===== src/rtl/rf_wb_arbiter.sv =====
// rf_wb_arbiter
//   Arbitrates two writeback sources (A = ALU, B = load unit) onto a single
//   registered register-file write port. Contested cycles alternate between
//   the sources; a write to register 0 completes its handshake but is dropped.
//   Optionally sweeps registers 1..REG_S-1 to zero after reset.
//
// Configuration macro:
//   RF_INIT_CLEAR_EN  defined   -> reset enters INIT and clears the register file
//                     undefined -> reset enters RUN directly, busy tied to 0
//
// Ports:
//   clk, rst_n                        clock, asynchronous active-low reset
//   a_valid/a_ready/a_addr/a_data     writeback source A
//   b_valid/b_ready/b_addr/b_data     writeback source B
//   rf_we/rf_a3/rf_wd                 registered register-file write port
//   busy                              high while the clearing sweep runs
//
// States:
//   INIT | clearing sweep, both sources held off
//   RUN  | arbitration between A and B

module rf_wb_arbiter #(
    parameter int REG_W  = 5,
    parameter int REG_S  = 32,
    parameter int DATA_W = 32
) (
    input  logic              clk,
    input  logic              rst_n,

    input  logic              a_valid,
    output logic              a_ready,
    input  logic [REG_W-1:0]  a_addr,
    input  logic [DATA_W-1:0] a_data,

    input  logic              b_valid,
    output logic              b_ready,
    input  logic [REG_W-1:0]  b_addr,
    input  logic [DATA_W-1:0] b_data,

    output logic              rf_we,
    output logic [REG_W-1:0]  rf_a3,
    output logic [DATA_W-1:0] rf_wd,

    output logic              busy
);

    typedef enum logic {
        INIT = 1'b0,
        RUN  = 1'b1
    } state_t;

    localparam logic [REG_W-1:0] LAST_REG = REG_W'(REG_S - 1);

    state_t state;
    state_t state_next;

    // 1: source B received the most recent grant, 0: source A did
    logic last_grant_b;

    logic a_xfer;
    logic b_xfer;

`ifdef RF_INIT_CLEAR_EN
    logic [REG_W-1:0] counter;
    logic             sweep_done;

    // The sweep is finished once the write of the last register is on the
    // port; leaving INIT one cycle later keeps busy high for that write.
    assign sweep_done = rf_we && (rf_a3 == LAST_REG);
    assign busy       = (state == INIT);
`else
    assign busy = 1'b0;
`endif

    assign a_xfer = a_valid && a_ready;
    assign b_xfer = b_valid && b_ready;

    always_ff @(posedge clk or negedge rst_n) begin
        if (!rst_n) begin
`ifdef RF_INIT_CLEAR_EN
            state <= INIT;
`else
            state <= RUN;
`endif
        end else begin
            state <= state_next;
        end
    end

    always_comb begin
        state_next = state;
        a_ready    = 1'b0;
        b_ready    = 1'b0;
        case (state)
            INIT: begin
`ifdef RF_INIT_CLEAR_EN
                if (sweep_done) begin
                    state_next = RUN;
                end
`else
                state_next = RUN;
`endif
            end
            RUN: begin
                // rst_n gates the readys so they read 0 while reset is held
                // even in the build where reset lands directly in RUN.
                if (rst_n) begin
                    a_ready = !b_valid || last_grant_b;
                    b_ready = !a_valid || !last_grant_b;
                end
            end
            default: begin
                state_next = RUN;
            end
        endcase
    end

    always_ff @(posedge clk or negedge rst_n) begin
        if (!rst_n) begin
            rf_we        <= 1'b0;
            rf_a3        <= '0;
            rf_wd        <= '0;
            last_grant_b <= 1'b1;
`ifdef RF_INIT_CLEAR_EN
            counter      <= REG_W'(1);
`endif
        end else begin
`ifdef RF_INIT_CLEAR_EN
            if (state == INIT) begin
                if (sweep_done) begin
                    rf_we <= 1'b0;
                end else begin
                    rf_we <= 1'b1;
                    rf_a3 <= counter;
                    rf_wd <= '0;
                    // Saturate at the last register instead of wrapping
                    if (counter != LAST_REG) begin
                        counter <= counter + REG_W'(1);
                    end
                end
            end else
`endif
            if (a_xfer) begin
                last_grant_b <= 1'b0;
                if (a_addr != '0) begin
                    rf_we <= 1'b1;
                    rf_a3 <= a_addr;
                    rf_wd <= a_data;
                end else begin
                    rf_we <= 1'b0;
                end
            end else if (b_xfer) begin
                last_grant_b <= 1'b1;
                if (b_addr != '0) begin
                    rf_we <= 1'b1;
                    rf_a3 <= b_addr;
                    rf_wd <= b_data;
                end else begin
                    rf_we <= 1'b0;
                end
            end else begin
                rf_we <= 1'b0;
            end
        end
    end

endmodule

===== config.mk =====
export PLATFORM = ihp-sg13g2
export DESIGN_NAME = rf_wb_arbiter
export DESIGN_NICKNAME = d
export VERILOG_FILES = /design/src/rtl/rf_wb_arbiter.sv
export SDC_FILE = /design/constraint.sdc
export NUM_CORES = 1
export LEC_CHECK = 0
export BUFFER_PORTS_ARGS = -buffer_cell sg13g2_buf_2
export CELL_PAD_IN_SITES_DETAIL_PLACEMENT = 1
export CELL_PAD_IN_SITES_GLOBAL_PLACEMENT = 2
export CORE_MARGIN = 20
export CORE_UTILIZATION = 27
export CTS_BUF_LIST = sg13g2_buf_4 sg13g2_buf_8 sg13g2_buf_16
export DETAILED_ROUTE_END_ITERATION = 16
export PLACE_DENSITY = 0.88
export SLEW_MARGIN = 5
export SYNTH_ARGS = -nofsm -noshare
export SYNTH_HDL_FRONTEND = slang
export SYNTH_SLANG_ARGS = --single-unit

===== constraint.sdc =====
create_clock -name clk -period 1.15 [get_ports clk]
set_clock_uncertainty 0.15 [all_clocks]
set_input_delay 0.115 -clock clk [delete_from_list [all_inputs] [get_ports clk]]
set_output_delay 0.115 -clock clk [all_outputs]
set_load 0.02 [all_outputs]

===== ihp-sg13g2_excerpts/config.mk =====
# Excerpt of ihp-sg13g2/config.mk
# The design's config.mk overrides what is set with ?=.
export DONT_USE_CELLS += \
sg13g2_lgcp_1 \
sg13g2_sighold \
sg13g2_slgcp_1 \
sg13g2_dfrbp_2
export IO_PLACER_V ?= Metal2
export IO_PLACER_H ?= Metal3
export CORE_MARGIN ?= 17.5
export PLACE_DENSITY ?= 0.65
export MIN_ROUTING_LAYER    ?= Metal2
export MAX_ROUTING_LAYER    ?= Metal5

===== ihp-sg13g2_excerpts/tech.lef =====
# Excerpt of ihp-sg13g2/lef/sg13g2_tech.lef
LAYER Metal1
  TYPE ROUTING ;
  DIRECTION HORIZONTAL ;
  PITCH 0.42 ;
  WIDTH 0.16 ;
END Metal1
LAYER Metal2
  TYPE ROUTING ;
  DIRECTION VERTICAL ;
  PITCH 0.48 ;
  WIDTH 0.20 ;
END Metal2
LAYER Metal3
  TYPE ROUTING ;
  DIRECTION HORIZONTAL ;
  PITCH 0.42 ;
  WIDTH 0.20 ;
END Metal3
LAYER Metal4
  TYPE ROUTING ;
  DIRECTION VERTICAL ;
  PITCH 0.48 ;
  WIDTH 0.20 ;
END Metal4
LAYER Metal5
  TYPE ROUTING ;
  DIRECTION HORIZONTAL ;
  PITCH 0.42 ;
  WIDTH 0.20 ;
END Metal5
# Excerpt of ihp-sg13g2/lef/sg13g2_stdcell.lef
SITE CoreSite
  CLASS CORE ;
  SIZE 0.48 BY 3.78 ;
END CoreSite

===== ihp-sg13g2_excerpts/setRC.tcl =====
# Excerpt of ihp-sg13g2/setRC.tcl
# kohm/um and pF/um, for estimates until the routed wires are extracted.
set_layer_rc -layer Metal2 -resistance 2.53519E-03 -capacitance 1.69121E-04
set_layer_rc -layer Metal3 -resistance 1.54329E-03 -capacitance 1.82832E-04
set_layer_rc -layer Metal4 -resistance 6.31424E-04 -capacitance 1.66454E-04
set_layer_rc -layer Metal5 -resistance 6.84051E-04 -capacitance 8.57431E-05
set_wire_rc -signal -resistance 2.07259E-03 -capacitance 1.73072E-04
set_wire_rc -clock -resistance 2.48603E-03 -capacitance 1.44812E-04

===== ihp-sg13g2_excerpts/cells.lib =====
/* Excerpt of the cell library that the flow read, with its values unchanged. Cells: for some kinds
   of gate, the type with the most instances after synthesis (run 1). It also covers part of the
   worst setup path after synthesis (run 1). Some of that path's arcs have their delay table, with
   only the index points near the path's slews and loads. Where several tables fit an arc's edges,
   the slowest sets its delay; tables that set no delay on this path are left out. The other tables
   are samples, cut to their first index points. Other cells, attributes and tables are omitted. */
/* ihp-sg13g2/lib/sg13g2_stdcell_typ_1p20V_25C.lib */
library (sg13g2_stdcell_typ_1p20V_25C) {
  delay_model : table_lookup;
  capacitive_load_unit (1,pf);
  leakage_power_unit : "1pW";
  time_unit : "1ns";
  voltage_unit : "1V";
  nom_temperature : 25;
  nom_voltage : 1.2;
  operating_conditions (sg13g2_stdcell_typ_1p20V_25C) {
    process : 1;
    temperature : 25;
    voltage : 1.2;
  }
  lu_table_template (TIMING_DELAY_7x7ds1) {
    variable_1 : input_net_transition;
    variable_2 : total_output_net_capacitance;
  }
  power_lut_template (passive_POWER_7x1ds1) {
    variable_1 : input_transition_time;
  }
  cell (sg13g2_a22oi_1) {
    area : 10.8486;
    pin (Y) {
      direction : "output";
      function : "!((A1*A2)+(B1*B2))";
      timing () {
        related_pin : "A2";
        timing_sense : negative_unate;
        timing_type : combinational;
        when : "(A1 * B1)";
        cell_rise (TIMING_DELAY_7x7ds1) {
          index_1 ("0.0186, 0.0966, 0.174");
          index_2 ("0.001, 0.0234, 0.039");
          values ( \
            "0.0613914, 0.19217, 0.281642", \
            "0.0914372, 0.225951, 0.315976", \
            "0.110246, 0.254308, 0.345001" \
          );
        }
      }
    }
    pin (A1) {
      direction : "input";
      capacitance : 0.00310361;
      rise_capacitance : 0.00308057;
      fall_capacitance : 0.00312665;
    }
    pin (A2) {
      direction : "input";
      capacitance : 0.00309569;
      rise_capacitance : 0.00314706;
      fall_capacitance : 0.00304433;
    }
    pin (B1) {
      direction : "input";
      capacitance : 0.00303787;
      rise_capacitance : 0.00317505;
      fall_capacitance : 0.0029007;
    }
    pin (B2) {
      direction : "input";
      capacitance : 0.00301539;
      rise_capacitance : 0.00307879;
      fall_capacitance : 0.002952;
    }
  }
  cell (sg13g2_and2_1) {
    area : 9.072;
    cell_leakage_power : 137.61;
    pin (X) {
      direction : "output";
      function : "(A*B)";
      timing () {
        related_pin : "A";
        timing_sense : positive_unate;
        timing_type : combinational;
        cell_fall (TIMING_DELAY_7x7ds1) {
          index_1 ("0.0186, 0.0966");
          index_2 ("0.001, 0.0234");
          values ( \
            "0.0563805, 0.112298", \
            "0.0899375, 0.147249" \
          );
        }
      }
    }
    pin (A) {
      direction : "input";
      capacitance : 0.00254256;
      rise_capacitance : 0.00254437;
      fall_capacitance : 0.00254074;
    }
    pin (B) {
      direction : "input";
      capacitance : 0.00253612;
      rise_capacitance : 0.0025895;
      fall_capacitance : 0.00248274;
    }
  }
  cell (sg13g2_buf_2) {
    area : 9.072;
    pin (X) {
      direction : "output";
      function : "A";
      timing () {
        related_pin : "A";
        timing_sense : positive_unate;
        timing_type : combinational;
        cell_fall (TIMING_DELAY_7x7ds1) {
          index_1 ("0.0186, 0.0966, 0.174");
          index_2 ("0.001, 0.0468, 0.078");
          values ( \
            "0.0610477, 0.122568, 0.157706", \
            "0.0973287, 0.160149, 0.195372", \
            "0.121182, 0.185907, 0.221283" \
          );
        }
      }
    }
    pin (A) {
      direction : "input";
      capacitance : 0.00261926;
      rise_capacitance : 0.002663;
      fall_capacitance : 0.00257552;
    }
  }
  cell (sg13g2_buf_8) {
    area : 23.5872;
    cell_leakage_power : 692.69;
    pin (X) {
      direction : "output";
      function : "A";
      timing () {
        related_pin : "A";
        timing_sense : positive_unate;
        timing_type : combinational;
        cell_rise (TIMING_DELAY_7x7ds1) {
          index_1 ("0.0186, 0.0966, 0.174, 0.3294");
          index_2 ("0.001, 0.1872");
          values ( \
            "0.0558704, 0.128711", \
            "0.0936785, 0.167695", \
            "0.118276, 0.194256", \
            "0.153844, 0.234287" \
          );
        }
      }
    }
    pin (A) {
      direction : "input";
      capacitance : 0.00856578;
      rise_capacitance : 0.00870885;
      fall_capacitance : 0.00842272;
    }
  }
  cell (sg13g2_dfrbpq_1) {
    area : 48.9888;
    cell_leakage_power : 510.516;
    pin (Q) {
      direction : "output";
      function : "IQ";
      timing () {
        related_pin : "CLK";
        timing_sense : non_unate;
        timing_type : rising_edge;
        cell_rise (TIMING_DELAY_7x7ds1) {
          index_1 ("0.0186, 0.0966");
          index_2 ("0.001, 0.0234");
          values ( \
            "0.156312, 0.221556", \
            "0.193883, 0.259702" \
          );
        }
      }
    }
    pin (CLK) {
      direction : "input";
      capacitance : 0.00276968;
      rise_capacitance : 0.00296935;
      fall_capacitance : 0.00253673;
      internal_power () {
        rise_power (passive_POWER_7x1ds1) {
          index_1 ("0.0186, 0.0966");
          values ( \
            "0.0110468, 0.0106605" \
          );
        }
      }
    }
    pin (D) {
      direction : "input";
      capacitance : 0.00141962;
      rise_capacitance : 0.00140953;
      fall_capacitance : 0.00142972;
    }
    pin (RESET_B) {
      direction : "input";
      capacitance : 0.00508666;
      rise_capacitance : 0.00509659;
      fall_capacitance : 0.00507838;
    }
    ff (IQ,IQN) {
      clear : "RESET_B'";
      clocked_on : "CLK";
      next_state : "D";
    }
  }
  cell (sg13g2_mux2_1) {
    area : 18.144;
    cell_leakage_power : 246.339;
    pin (X) {
      direction : "output";
      function : "(!S*A0)+(S*A1)";
      timing () {
        related_pin : "S";
        timing_sense : negative_unate;
        timing_type : combinational;
        when : "(A0 * !A1)";
        cell_fall (TIMING_DELAY_7x7ds1) {
          index_1 ("0.0186, 0.0966");
          index_2 ("0.001, 0.0234");
          values ( \
            "0.138607, 0.204684", \
            "0.171992, 0.237997" \
          );
        }
      }
    }
    pin (A0) {
      direction : "input";
      capacitance : 0.00278055;
      rise_capacitance : 0.00282301;
      fall_capacitance : 0.00273808;
    }
    pin (A1) {
      direction : "input";
      capacitance : 0.00288461;
      rise_capacitance : 0.0029269;
      fall_capacitance : 0.00284232;
    }
    pin (S) {
      direction : "input";
      capacitance : 0.00505031;
      rise_capacitance : 0.00509659;
      fall_capacitance : 0.00500403;
    }
  }
  cell (sg13g2_nand2_1) {
    area : 7.2576;
    pin (Y) {
      direction : "output";
      function : "!(A*B)";
      timing () {
        related_pin : "A";
        timing_sense : negative_unate;
        timing_type : combinational;
        cell_fall (TIMING_DELAY_7x7ds1) {
          index_1 ("0.0186, 0.0966");
          index_2 ("0.001, 0.0234");
          values ( \
            "0.0301493, 0.124142", \
            "0.0529312, 0.165599" \
          );
        }
      }
    }
    pin (A) {
      direction : "input";
      capacitance : 0.00288593;
      rise_capacitance : 0.00292764;
      fall_capacitance : 0.00284422;
    }
    pin (B) {
      direction : "input";
      capacitance : 0.00297812;
      rise_capacitance : 0.00309603;
      fall_capacitance : 0.0028602;
    }
  }
  cell (sg13g2_nand2b_1) {
    area : 9.072;
    cell_leakage_power : 128.618;
    pin (Y) {
      direction : "output";
      function : "!(!A_N*B)";
    }
    pin (A_N) {
      direction : "input";
      capacitance : 0.00224218;
      rise_capacitance : 0.0022721;
      fall_capacitance : 0.00221226;
    }
    pin (B) {
      direction : "input";
      capacitance : 0.00302537;
      rise_capacitance : 0.00314371;
      fall_capacitance : 0.00290704;
    }
  }
}

## Word level (Yosys, flattened, before mapping)

Index checks and enable logic that the tools add are counted.

- Bits of input ports: 78
- Flip-flop bits (word level): 39
- Output and inout bits: 41

- Muxes and demuxes: 16
- Equal/unequal tests: 1
- Reductions and logical operators: 12

Operator list:

| kind | count |
|---|---|
| 32-bit 2-to-1 mux | 4 |
| 5-bit 2-to-1 mux | 4 |
| 5-bit nonzero test | 2 |
| 1-bit 2-to-1 mux | 8 |
| 2-bit nonzero test | 2 |
| 1-bit zero test | 3 |
| 3-bit AND reduction | 1 |
| 1-bit logical AND | 2 |
| 1-bit logical OR | 2 |
| 2-bit by 1-bit inequality test with 1-bit output, second input constant | 1 |

## Depth between registers and ports, before layout

Gate-level depths: netlist (run 1).

- Depth in word-level cells: 6
- Depth in mapped cells: 7
- Mapped depth without buffers: 4

## Worst setup path after synthesis (run 1)

No wires, ideal clock.

- Path kind: reg-to-reg
- Start point: register last_grant_b
- End point: register rf_a3[0]
- Arrival time: 0.890 ns
- Stages on the path, launching flop included: 8
- Required time: 0.878 ns
- Period minus slack after synthesis: 1.162 ns
- Path slack: -0.012 ns
- Path through: dfrbpq_1 -> nand2_1 -> and2_1 -> buf_2 -> a22oi_1 -> buf_8 -> buf_8 -> mux2_1

- Cells in the longest elaborated chain, start to end: 6
- Elaborated cells on any way between the ends: 12
- Classes of those cells: 1 x eq/ne; 3 x mux; 8 x reduce/logical

RTL lines:

| item | line | text |
|---|---|---|
| from (decl) | 58 | `logic last_grant_b;` |
| from (signal assigned) | 123 | `last_grant_b <= 1'b1;` |
| from (signal assigned) | 144 | `last_grant_b <= 1'b0;` |
| from (signal assigned) | 153 | `last_grant_b <= 1'b1;` |
| 1-bit zero test | 109 | `b_ready = !a_valid \|\| !last_grant_b;` |
| 1-bit logical OR | 109 |  |
| 1-bit 2-to-1 mux | 107 | `if (rst_n) begin` |
| 1-bit logical AND | 76 | `assign b_xfer = b_valid && b_ready;` |
| 2-bit nonzero test (no source line) | -- |  |
| 3-bit AND reduction (no source line) | -- |  |
| to (signal assigned) | 147 | `rf_a3 <= a_addr;` |
| to (signal assigned) | 156 | `rf_a3 <= b_addr;` |
| to (decl) | 41 | `output logic [REG_W-1:0] rf_a3,` |

Parallel ways exist; a longest one is shown, timed or not.
A chain may end at the register's enable or synchronous reset.

## Worst setup path after layout (run 1)

- Start point: register last_grant_b
- End point: register rf_wd[24]

- Cells in the longest elaborated chain, start to end: 6
- Elaborated cells on any way between the ends: 12
- Classes of those cells: 1 x eq/ne; 3 x mux; 8 x reduce/logical

RTL lines:

| item | line | text |
|---|---|---|
| 1-bit zero test | 109 |  |
| 1-bit logical OR | 109 |  |
| 1-bit 2-to-1 mux | 107 |  |
| 1-bit logical AND | 76 |  |
| 2-bit nonzero test (no source line) | -- |  |
| 3-bit AND reduction (no source line) | -- |  |
| to (signal assigned) | 148 | `rf_wd <= a_data;` |
| to (signal assigned) | 157 | `rf_wd <= b_data;` |
| to (decl) | 42 | `output logic [DATA_W-1:0] rf_wd,` |

Parallel ways exist; a longest one is shown, timed or not.

## The excerpt's cells in the synthesized netlist (run 1)

Cells by type:

| library cell | count | area (um^2) |
|---|---|---|
| mux2_1 | 74 | 1342.7 |
| dfrbpq_1 | 39 | 1910.6 |
| buf_8 | 4 | 94.3 |
| and2_1 | 4 | 36.3 |
| buf_2 | 4 | 36.3 |
| nand2b_1 | 3 | 27.2 |
| a22oi_1 | 1 | 10.8 |
| nand2_1 | 1 | 7.3 |
| types not in the excerpt (8) | 9 | 87.1 |
| total | 139 | 3552.6 |

## Slew, load and delay along the worst setup path after synthesis (run 1)

No wires, ideal clock.

- Path kind: reg-to-reg
- Launch clock arrival: 0.0000 ns

Arcs:

| library cell | timing arc | edge in and out | slew at the input (ns) | fanout | output load (pF) | cell delay (ns) | output arrival (ns) |
|---|---|---|---|---|---|---|---|
| dfrbpq_1 | CLK to Q | rise to rise | 0.0000 | 3 | 0.0079 | 0.1674 | 0.1674 |
| nand2_1 | A to Y | rise to fall | 0.0437 | 3 | 0.0081 | 0.0690 | 0.2364 |
| and2_1 | A to X | fall to fall | 0.0612 | 1 | 0.0026 | 0.0787 | 0.3151 |
| buf_2 | A to X | fall to fall | 0.0207 | 3 | 0.0140 | 0.0796 | 0.3947 |
| a22oi_1 | A2 to Y | fall to rise | 0.0347 | 2 | 0.0114 | 0.1285 | 0.5232 |
| buf_8 | A to X | rise to rise | 0.1357 | 10 | 0.0582 | 0.1291 | 0.6523 |
| buf_8 | A to X | rise to rise | 0.0465 | 10 | 0.0510 | 0.0891 | 0.7414 |
| mux2_1 | S to X | rise to fall | 0.0396 | 1 | 0.0014 | 0.1489 | 0.8902 |

- Arrival time: 0.8902 ns
- Required time: 0.8779 ns
- Path slack: -0.0124 ns

==> flow_summary.ini, run 1 <==
[cells_and_area]
nets = 380
area_growth_pct = 48.4
final_common_cell = buf_2
most-common-layout-cells = buf_2 (122), mux2_1 (74), dfrbpq_1 (38)
design_area_mm2 = 0.00527
drive_above_1_share_pct = 48.8
diodes = 0
finalNonFillerCells = 301

[sta]
whs_ns = 0.0168
setup_ws_ns = -0.00541
fanout_violations = 0
period_share_pct = 100
fin_crit_ns = 1.16
max_freq_ghz = 0.865
rsz0062_at_grt = true
hold_viol = 0
slew_viol_final = 0
fin_setup_tns_ns = -0.00934
slew_headroom_pct = 90.7
tightest_slew_ns = 0.233
setup_violations = 2

[power]
sw_frac_of_total_pct = 20.9
peakVddDrop_v = 0.00510
power.internal_mw = 2.96
power_frac_seq_pct = 59.3
clockPowerShare_pct = 15.5
powerDensity_mw_per_mm2 = 710
share_comb_of_total_power_pct = 25.1
switchingPower_uw = 781
power_leakage_nw = 471

[logic_synthesis]
synth_area_mm2 = 0.00355
synth_warnings = 1
synth_area_leaders = dfrbpq_1 (54%), mux2_1 (38%), buf_8 (2.7%)
synth_compound_area_share_pct = 1.17
synth_area_per_cell_um2 = 25.6
synthMuxAreaShare_pct = 37.8
ys_ff_latch = 39
synth_comb_area_leader = multiplexers
syn_nets = 217
synth_top_area_cell = dfrbpq_1
synth.top_cell.area_share_pct = 53.8
syn_inst = 139
synth_xor_area_share_pct = 0
synth-simple-area-share_pct = 2.60
synth_cell_types = 16
synth_seq_area_share_pct = 53.8

[worst_setup_path]
crit_buf_inv = 2
max_stage_delay_ns = 0.19
arrival_ns = 1.12
critPathLaunchType = register
critical_path_class = register to register
crit_fanout = 8
critPathSlowestCell = dfrbpq_2
cp-end-kind = register
crit_chain = nand2_2 > and2_2 > a22oi_1 > buf_8 > buf_8 > mux2_1
cp_data_required_time_ns = 1.11
critPathTopFamily = buffers and inverters
cpMostUsedCell = buf_8

[routing]
wl_metal2_um = 4570
drc = 0
drtIter0Drc = 49
ant_nets = 0
dr_wl_metal3_um = 4640
vias = 1549
routed_wl_um = 9230
drt-wirelength-per-cell_um = 30.7
route.metal4.wl_um = 24
vias_per_cell = 5.15
drtPass1Iterations = 4

[run_status]
violations = negative setup slack
status = complete, but fails checks

[worst_hold_path]
min_path_type = input port to register

[job]
cap_viol_max_count = 0

[die]
ios = 119
die_h_um = 155
core_area_mm2 = 0.0125
tap-cell-count = 0
start_util_pct = 28.4
die_w_um = 155
die-area_mm2 = 0.0239
rows = 29

[placed_design]
placed_area_mm2 = 0.00486
place_hpwl_um = 7900
dp_cells = 280
place.gp.congestion = 0.566
port_buffers = 117

[grt]
grt_max_degree = 9
grt_usage_pct = 5.11
grt_pass1_wl_um = 12900
first_global_vias = 1703
antenna_found_initial = 0
overflow = 0

[cts]
clockBufferDepth = 2
root_buffer = buf_4
htreeDepth = 3
cts_sinks = 39
cts_tree = built
numCtsBuffers = 9
path_clk_slew_ns = 0.04
clk_latency_ns = 0.23
routing by layer:
metal,up-vias,GRT usage (%),part of all wire [%]
Metal4,0,0,0.26
Metal1,858,-,-
Metal2,687,11.7,49
Metal5,-,0,0
Metal3,4,9.06,50
registers in the layout, summed over array words and instances (netlist names):
name	count
last_grant_b	1
rf_a3	5
rf_wd	32
rf_we	1
synthesized netlist by cell type:
cell type  instances
buf_1              1
a22oi_1            1
nor4_1             2
o21ai_1            1
buf_8              4
and2_1             4
nand2b_1           3
a21oi_1            1
buf_2              4
mux2_1            74
dfrbpq_1          39
buf_4              1
nand2_1            1
inv_1              1
tielo              1
a21o_1             1
worst register-to-register path, delay by kind of cell (launching register included):
| kind | cells | stage delay [ns] |
|---|---|---|
| AOI/OAI and AO/OA | 1 | 0.14 |
| buffers and inverters | 2 | 0.23 |
| muxes | 1 | 0.16 |
| and+or+nand+nor | 2 | 0.16 |
| DFF | 1 | 0.19 |
final timing paths:
check / startpoint / to / slack (ns) / cells after the start
worst max-delay path: last_grant_b / rf_wd[24] / -0.005 / 6
worst min-delay path: a_data[6] / rf_wd[6] / 0.02 / 3
worst max register to register: last_grant_b / rf_wd[24] / -0.005 / 6
worst min register to register: rf_wd[27] / rf_wd[27] / 0.17 / 1
max in group asynchronous: rst_n / rf_a3[1] / 0.22 / 4
min in group asynchronous: rst_n / rf_wd[19] / 0.09 / 2
repair_timing:
item,CTS,global route
setup endpoints to repair,38,35
pin swaps,1,1
endpoints found under the hold margin,1,4
hold buffers,1,6
gates resized for setup,13,2
setup buffers,4,2
area by class of cell:
class	instances	area [um^2]
inverter	1	5.44
sequential	39	1910
multi-input combinational	88	1480
clock buffer	9	131
tie	1	7.26
timing repair buffer	162	1730
fill	847	7250
clock inverter	1	5.44
kinds of logic (layout without fill, tap and decap cells):
logic type	Yosys count	in the layout
compound gates	4	4
buf+inv	11	173
simple gates	10	10
other cells	1	1
flops	39	39
mux	74	74
stage by stage:
stage          power, mW  setup slack [ns]  util [%]
2_1_floorplan       2.71           0.00745         -
3_3_place_gp        3.12            -0.170      38.8
3_5_place_dp        3.14            -0.186      38.8
4_1_cts             3.78           -0.0257      41.2
5_1_grt             3.90           -0.0588      42.1
6_report            3.74          -0.00541      42.1
power by group through the flow:
| stage | clock [mW] | sequential, mW | combinational, mW |
|---|---|---|---|
| after floorplan | 0 | 2.37 | 0.337 |
| after global routing | 0.650 | 2.24 | 1.00 |
| after global placement | 0 | 2.23 | 0.889 |
| after CTS | 0.609 | 2.22 | 0.947 |
| final | 0.582 | 2.22 | 0.941 |
| after detailed placement | 0 | 2.24 | 0.905 |
(Power assumes the default switching activity.)
==> run 2: changes to the inputs <==
Settings changed: CORE_ASPECT_RATIO from default to 1.4.
==> flow_summary.ini, run 2 (synthesis results as in run 1) <==
[run_status]
status = complete, but fails checks
violations = negative setup slack

[grt]
overflow = 0
grt_max_degree = 9
grt_pass1_wl_um = 13300
first_global_vias = 1723
grt_usage_pct = 5.34
antenna_found_initial = 0

[sta]
tightest_slew_ns = 0.237
fin_setup_tns_ns = -0.0497
hold_viol = 0
setup_ws_ns = -0.00888
fin_crit_ns = 1.16
rsz0062_at_grt = true
whs_ns = 0.0228
period_share_pct = 101
setup_violations = 15
slew_headroom_pct = 90.5
slew_viol_final = 0
fanout_violations = 0
max_freq_ghz = 0.863

[cells_and_area]
largestRegisters = rf_wd x32, rf_a3 x5
nets = 372
area_growth_pct = 44.2
drive_above_1_share_pct = 49.1
most-common-layout-cells = buf_2 (119), mux2_1 (74), dfrbpq_1 (38)
nFillCells = 866
multiInputGateArea_mm2 = 0.00148
largest_reg_flops = 32
final_common_cell = buf_2
finish.utilization_pct = 40.1
seq_area_mm2 = 0.00191
top_register = rf_wd
diodes = 0

[worst_setup_path]
reg2reg_slack_ns = -0.009
r2r_cells = 6
worst_r2r_endpoint = rf_wd[24]
cp_data_required_time_ns = 1.11
crit_fanout = 8
arrival_ns = 1.12
critical_path.endpoint = rf_wd[24]
r2r-start = last_grant_b
critical_path_class = register to register
cp-end-kind = register
critPathLaunchType = register
crit_start = last_grant_b

[die]
tap-cell-count = 0
die_w_um = 137
die_h_um = 176
ios = 119
start_util_pct = 27.8
die-area_mm2 = 0.0241
rows = 35
core_area_mm2 = 0.0128

[power]
peakVddDrop_v = 0.00437
power_mw = 3.72
power_leakage_nw = 494
powerDensity_mw_per_mm2 = 726

[cts]
root_buffer = buf_4
cts_sinks = 39
cts_hold_buf = 0
numCtsBuffers = 9
clk_latency_ns = 0.22
path_clk_slew_ns = 0.04
htreeDepth = 3
clockBufferDepth = 2
cts_tree = built

[worst_hold_path]
min_path_type = input port to register

[routing]
drtIter0Drc = 48
drt-wirelength-per-cell_um = 31.1
routed_wl_um = 9110
vias = 1479
vias_per_cell = 5.05
ant_nets = 0
drtPass1Iterations = 4
drc = 0

[placed_design]
place_ws_ns = -0.139
port_buffers = 117
place_hpwl_um = 7960
place.gp.congestion = 0.569

[job]
cap_viol_max_count = 0
[run 2: changes by cell type in the layout (fill, tap and decap cells not counted), sizes merged]
cell / before / now
dlygate4sd3: 7 / 0
buf: 164 / 163
[run 2: timing repair]
action,4_1_cts,5_1_grt
setup buffers,3,0
setup endpoints to repair,37,37
resized for setup,9,0
pin swaps,1,1
[run 2: how the worst min path moves through the flow]
stage / startpoint / to / slack [ns] / cells past startpoint
6_report: a_data[30] / rf_wd[30] / 0.02 / 3
5_1_grt: a_data[30] / rf_wd[30] / 0.0003 / 3
4_1_cts: a_data[8] / rf_wd[8] / 0.005 / 3
3_5_place_dp: rf_wd[18] / rf_wd[18] / 0.16 / 1
3_3_place_gp: rf_a3[1] / rf_a3[1] / 0.16 / 1
2_1_floorplan: rst_n / last_grant_b / 0.06 / 0
[run 2: worst max-delay path, cell delays in order (launching register included)]
cell and delay (ns):
dfrbpq_2 0.19, nand2_2 0.05, and2_2 0.11, a22oi_1 0.15
buf_2 0.14, buf_8 0.09, mux2_1 0.16
[run 2: routing by layer]
| layer | up-vias | wire (um) | global-route usage [%] |
|---|---|---|---|
| Metal2 | 634 | 5580 | 14.9 |
| Metal1 | 843 | - | - |
| Metal4 | 0 | 7 | 0 |
| Metal3 | 2 | 3520 | 7.45 |
| Metal5 | - | 0 | 0 |
[run 2: power by group]
part,switching [mW],internal (mW)
sequential,0.0801,2.14
combinational,0.403,0.524
clock,0.287,0.289
[run 2: cell type report]
class	instances	share of cell area [%]
tie cells	1	0.142
clock inverters	1	0.106
multi-input cells	88	28.9
flip-flops and latches	39	37.3
inverters	1	0.106
clock buffers	9	2.55
repair buffers	154	30.8
[run 2: stage by stage]
stage                     area, um^2  std cells
after global placement          4890        280
after floorplan                 3560        139
after global routing            5120        293
final                           5120        293
after detailed placement        4890        280
after CTS                       5120        293
==> run 3: changes to the inputs <==
==> constraint.sdc (replaced) <==
create_clock -name clk -period 1.15 [get_ports clk]
set_clock_uncertainty 0.15 [all_clocks]
set_input_delay 0.1725 -clock clk [delete_from_list [all_inputs] [get_ports clk]]
set_output_delay 0.1725 -clock clk [all_outputs]
set_load 0.02 [all_outputs]
==> flow_summary.ini, run 3 (synthesis results as in run 1) <==
[run_status]
status = complete, but fails checks
violations = negative setup slack

[sta]
slew_viol_final = 0
rsz0062_at_grt = true
setup_ws_ns = -0.0227
period_share_pct = 102
fin_setup_tns_ns = -0.472
fanout_violations = 0
tightest_slew_ns = 0.222
setup_violations = 34
hold_viol = 0
fin_crit_ns = 1.17
slew_headroom_pct = 91.1
max_freq_ghz = 0.853

[grt]
overflow = 0
grt_max_degree = 9
grt_usage_pct = 5.44
grt_pass1_wl_um = 13900
first_global_vias = 1807
antenna_found_initial = 0

[power]
power_leakage_nw = 483
peakVddDrop_v = 0.00475
power_mw = 3.79
powerDensity_mw_per_mm2 = 715

[routing]
dr_wl_metal3_um = 3700
drtIter0Drc = 63
ant_nets = 0
routed_wl_um = 9400
vias = 1546
drt-wirelength-per-cell_um = 31.0
route.metal4.wl_um = 41
vias_per_cell = 5.10
drc = 0
wl_metal2_um = 5670
drtPass1Iterations = 4

[cells_and_area]
most-common-layout-cells = buf_2 (119), mux2_1 (74), dfrbpq_1 (38)
area_growth_pct = 49.0
nets = 382
design_area_mm2 = 0.00529
diodes = 0
finish.utilization_pct = 41.5
largest_reg_flops = 32
final_common_cell = buf_2
top_register = rf_wd
largestRegisters = rf_wd x32, rf_a3 x5
drive_above_1_share_pct = 49.2

[cts]
htreeDepth = 3
numCtsBuffers = 9
clockBufferDepth = 2
root_buffer = buf_4
path_clk_slew_ns = 0.04
clk_latency_ns = 0.22
cts_sinks = 39
cts_tree = built

[placed_design]
place_ws_ns = -0.240
placed_area_mm2 = 0.00488
place.gp.congestion = 0.576
port_buffers = 117
place_hpwl_um = 8110

[worst_setup_path]
arrival_ns = 1.12
cp_data_required_time_ns = 1.10
cp-end-kind = register
critPathLaunchType = register
critical_path_class = register to register
crit_fanout = 6
reg2reg_slack_ns = -0.02

[die]
tap-cell-count = 0
start_util_pct = 27.8
die-area_mm2 = 0.0241
rows = 35
ios = 119
die_h_um = 176
die_w_um = 137
core_area_mm2 = 0.0128

[job]
cap_viol_max_count = 0

[worst_hold_path]
min_path_type = input port to register
run 3: final timing paths:
check / startpoint / endpoint / cells after the start
min reg2reg: rf_wd[18] / rf_wd[18] / 1
min in group asynchronous: rst_n / last_grant_b / 3
max in group asynchronous: rst_n / rf_wd[27] / 4
max reg2reg: last_grant_b / rf_wd[10] / 7
min: a_data[13] / rf_wd[13] / 3
max: last_grant_b / rf_wd[10] / 7
run 3: worst max-delay path: stages, from the launching register on:
cell and delay (ns):
dfrbpq_2 0.19, nand2_2 0.05, and2_2 0.11, a22oi_1 0.11, buf_2 0.11, buf_8 0.09
buf_16 0.08, mux2_1 0.15
run 3: through the flow:
step | instances | hold WS, ns
6_report | 303 | 0.0823
5_1_grt | 303 | 0.0613
4_1_cts | 302 | 0.0712
3_5_place_dp | 283 | 0.159
3_3_place_gp | 283 | 0.159
2_1_floorplan | 139 | 0.120
run 3: report_power, final:
part | internal (mW) | switching, mW
Clock | 0.289 | 0.298
Combinational | 0.562 | 0.420
Sequential | 2.14 | 0.0819
run 3: final cells by class:
cell class | count | area, um^2
clock inverters | 1 | 5.44
flip-flops and latches | 39 | 1910
multi-input cells | 88 | 1480
repair buffers | 164 | 1750
tie cells | 1 | 7.26
fillers | 875 | 7470
inverters | 1 | 5.44
clock buffers | 9 | 131
run 3: metal layers:
metal | global-route usage, % | vias to the layer above | share of wire (%)
Metal5 | 0 | - | 0
Metal4 | 0 | 0 | 0.44
Metal3 | 7.85 | 6 | 39
Metal2 | 14.9 | 677 | 60
Metal1 | - | 863 | -
run 3: what timing repair did:
item                                    4_1_cts  5_1_grt
hold buffers                                  0        0
setup buffers                                10        3
pin swaps                                     1        1
endpoints found under the setup margin       36       39
gates resized for setup                      15        5
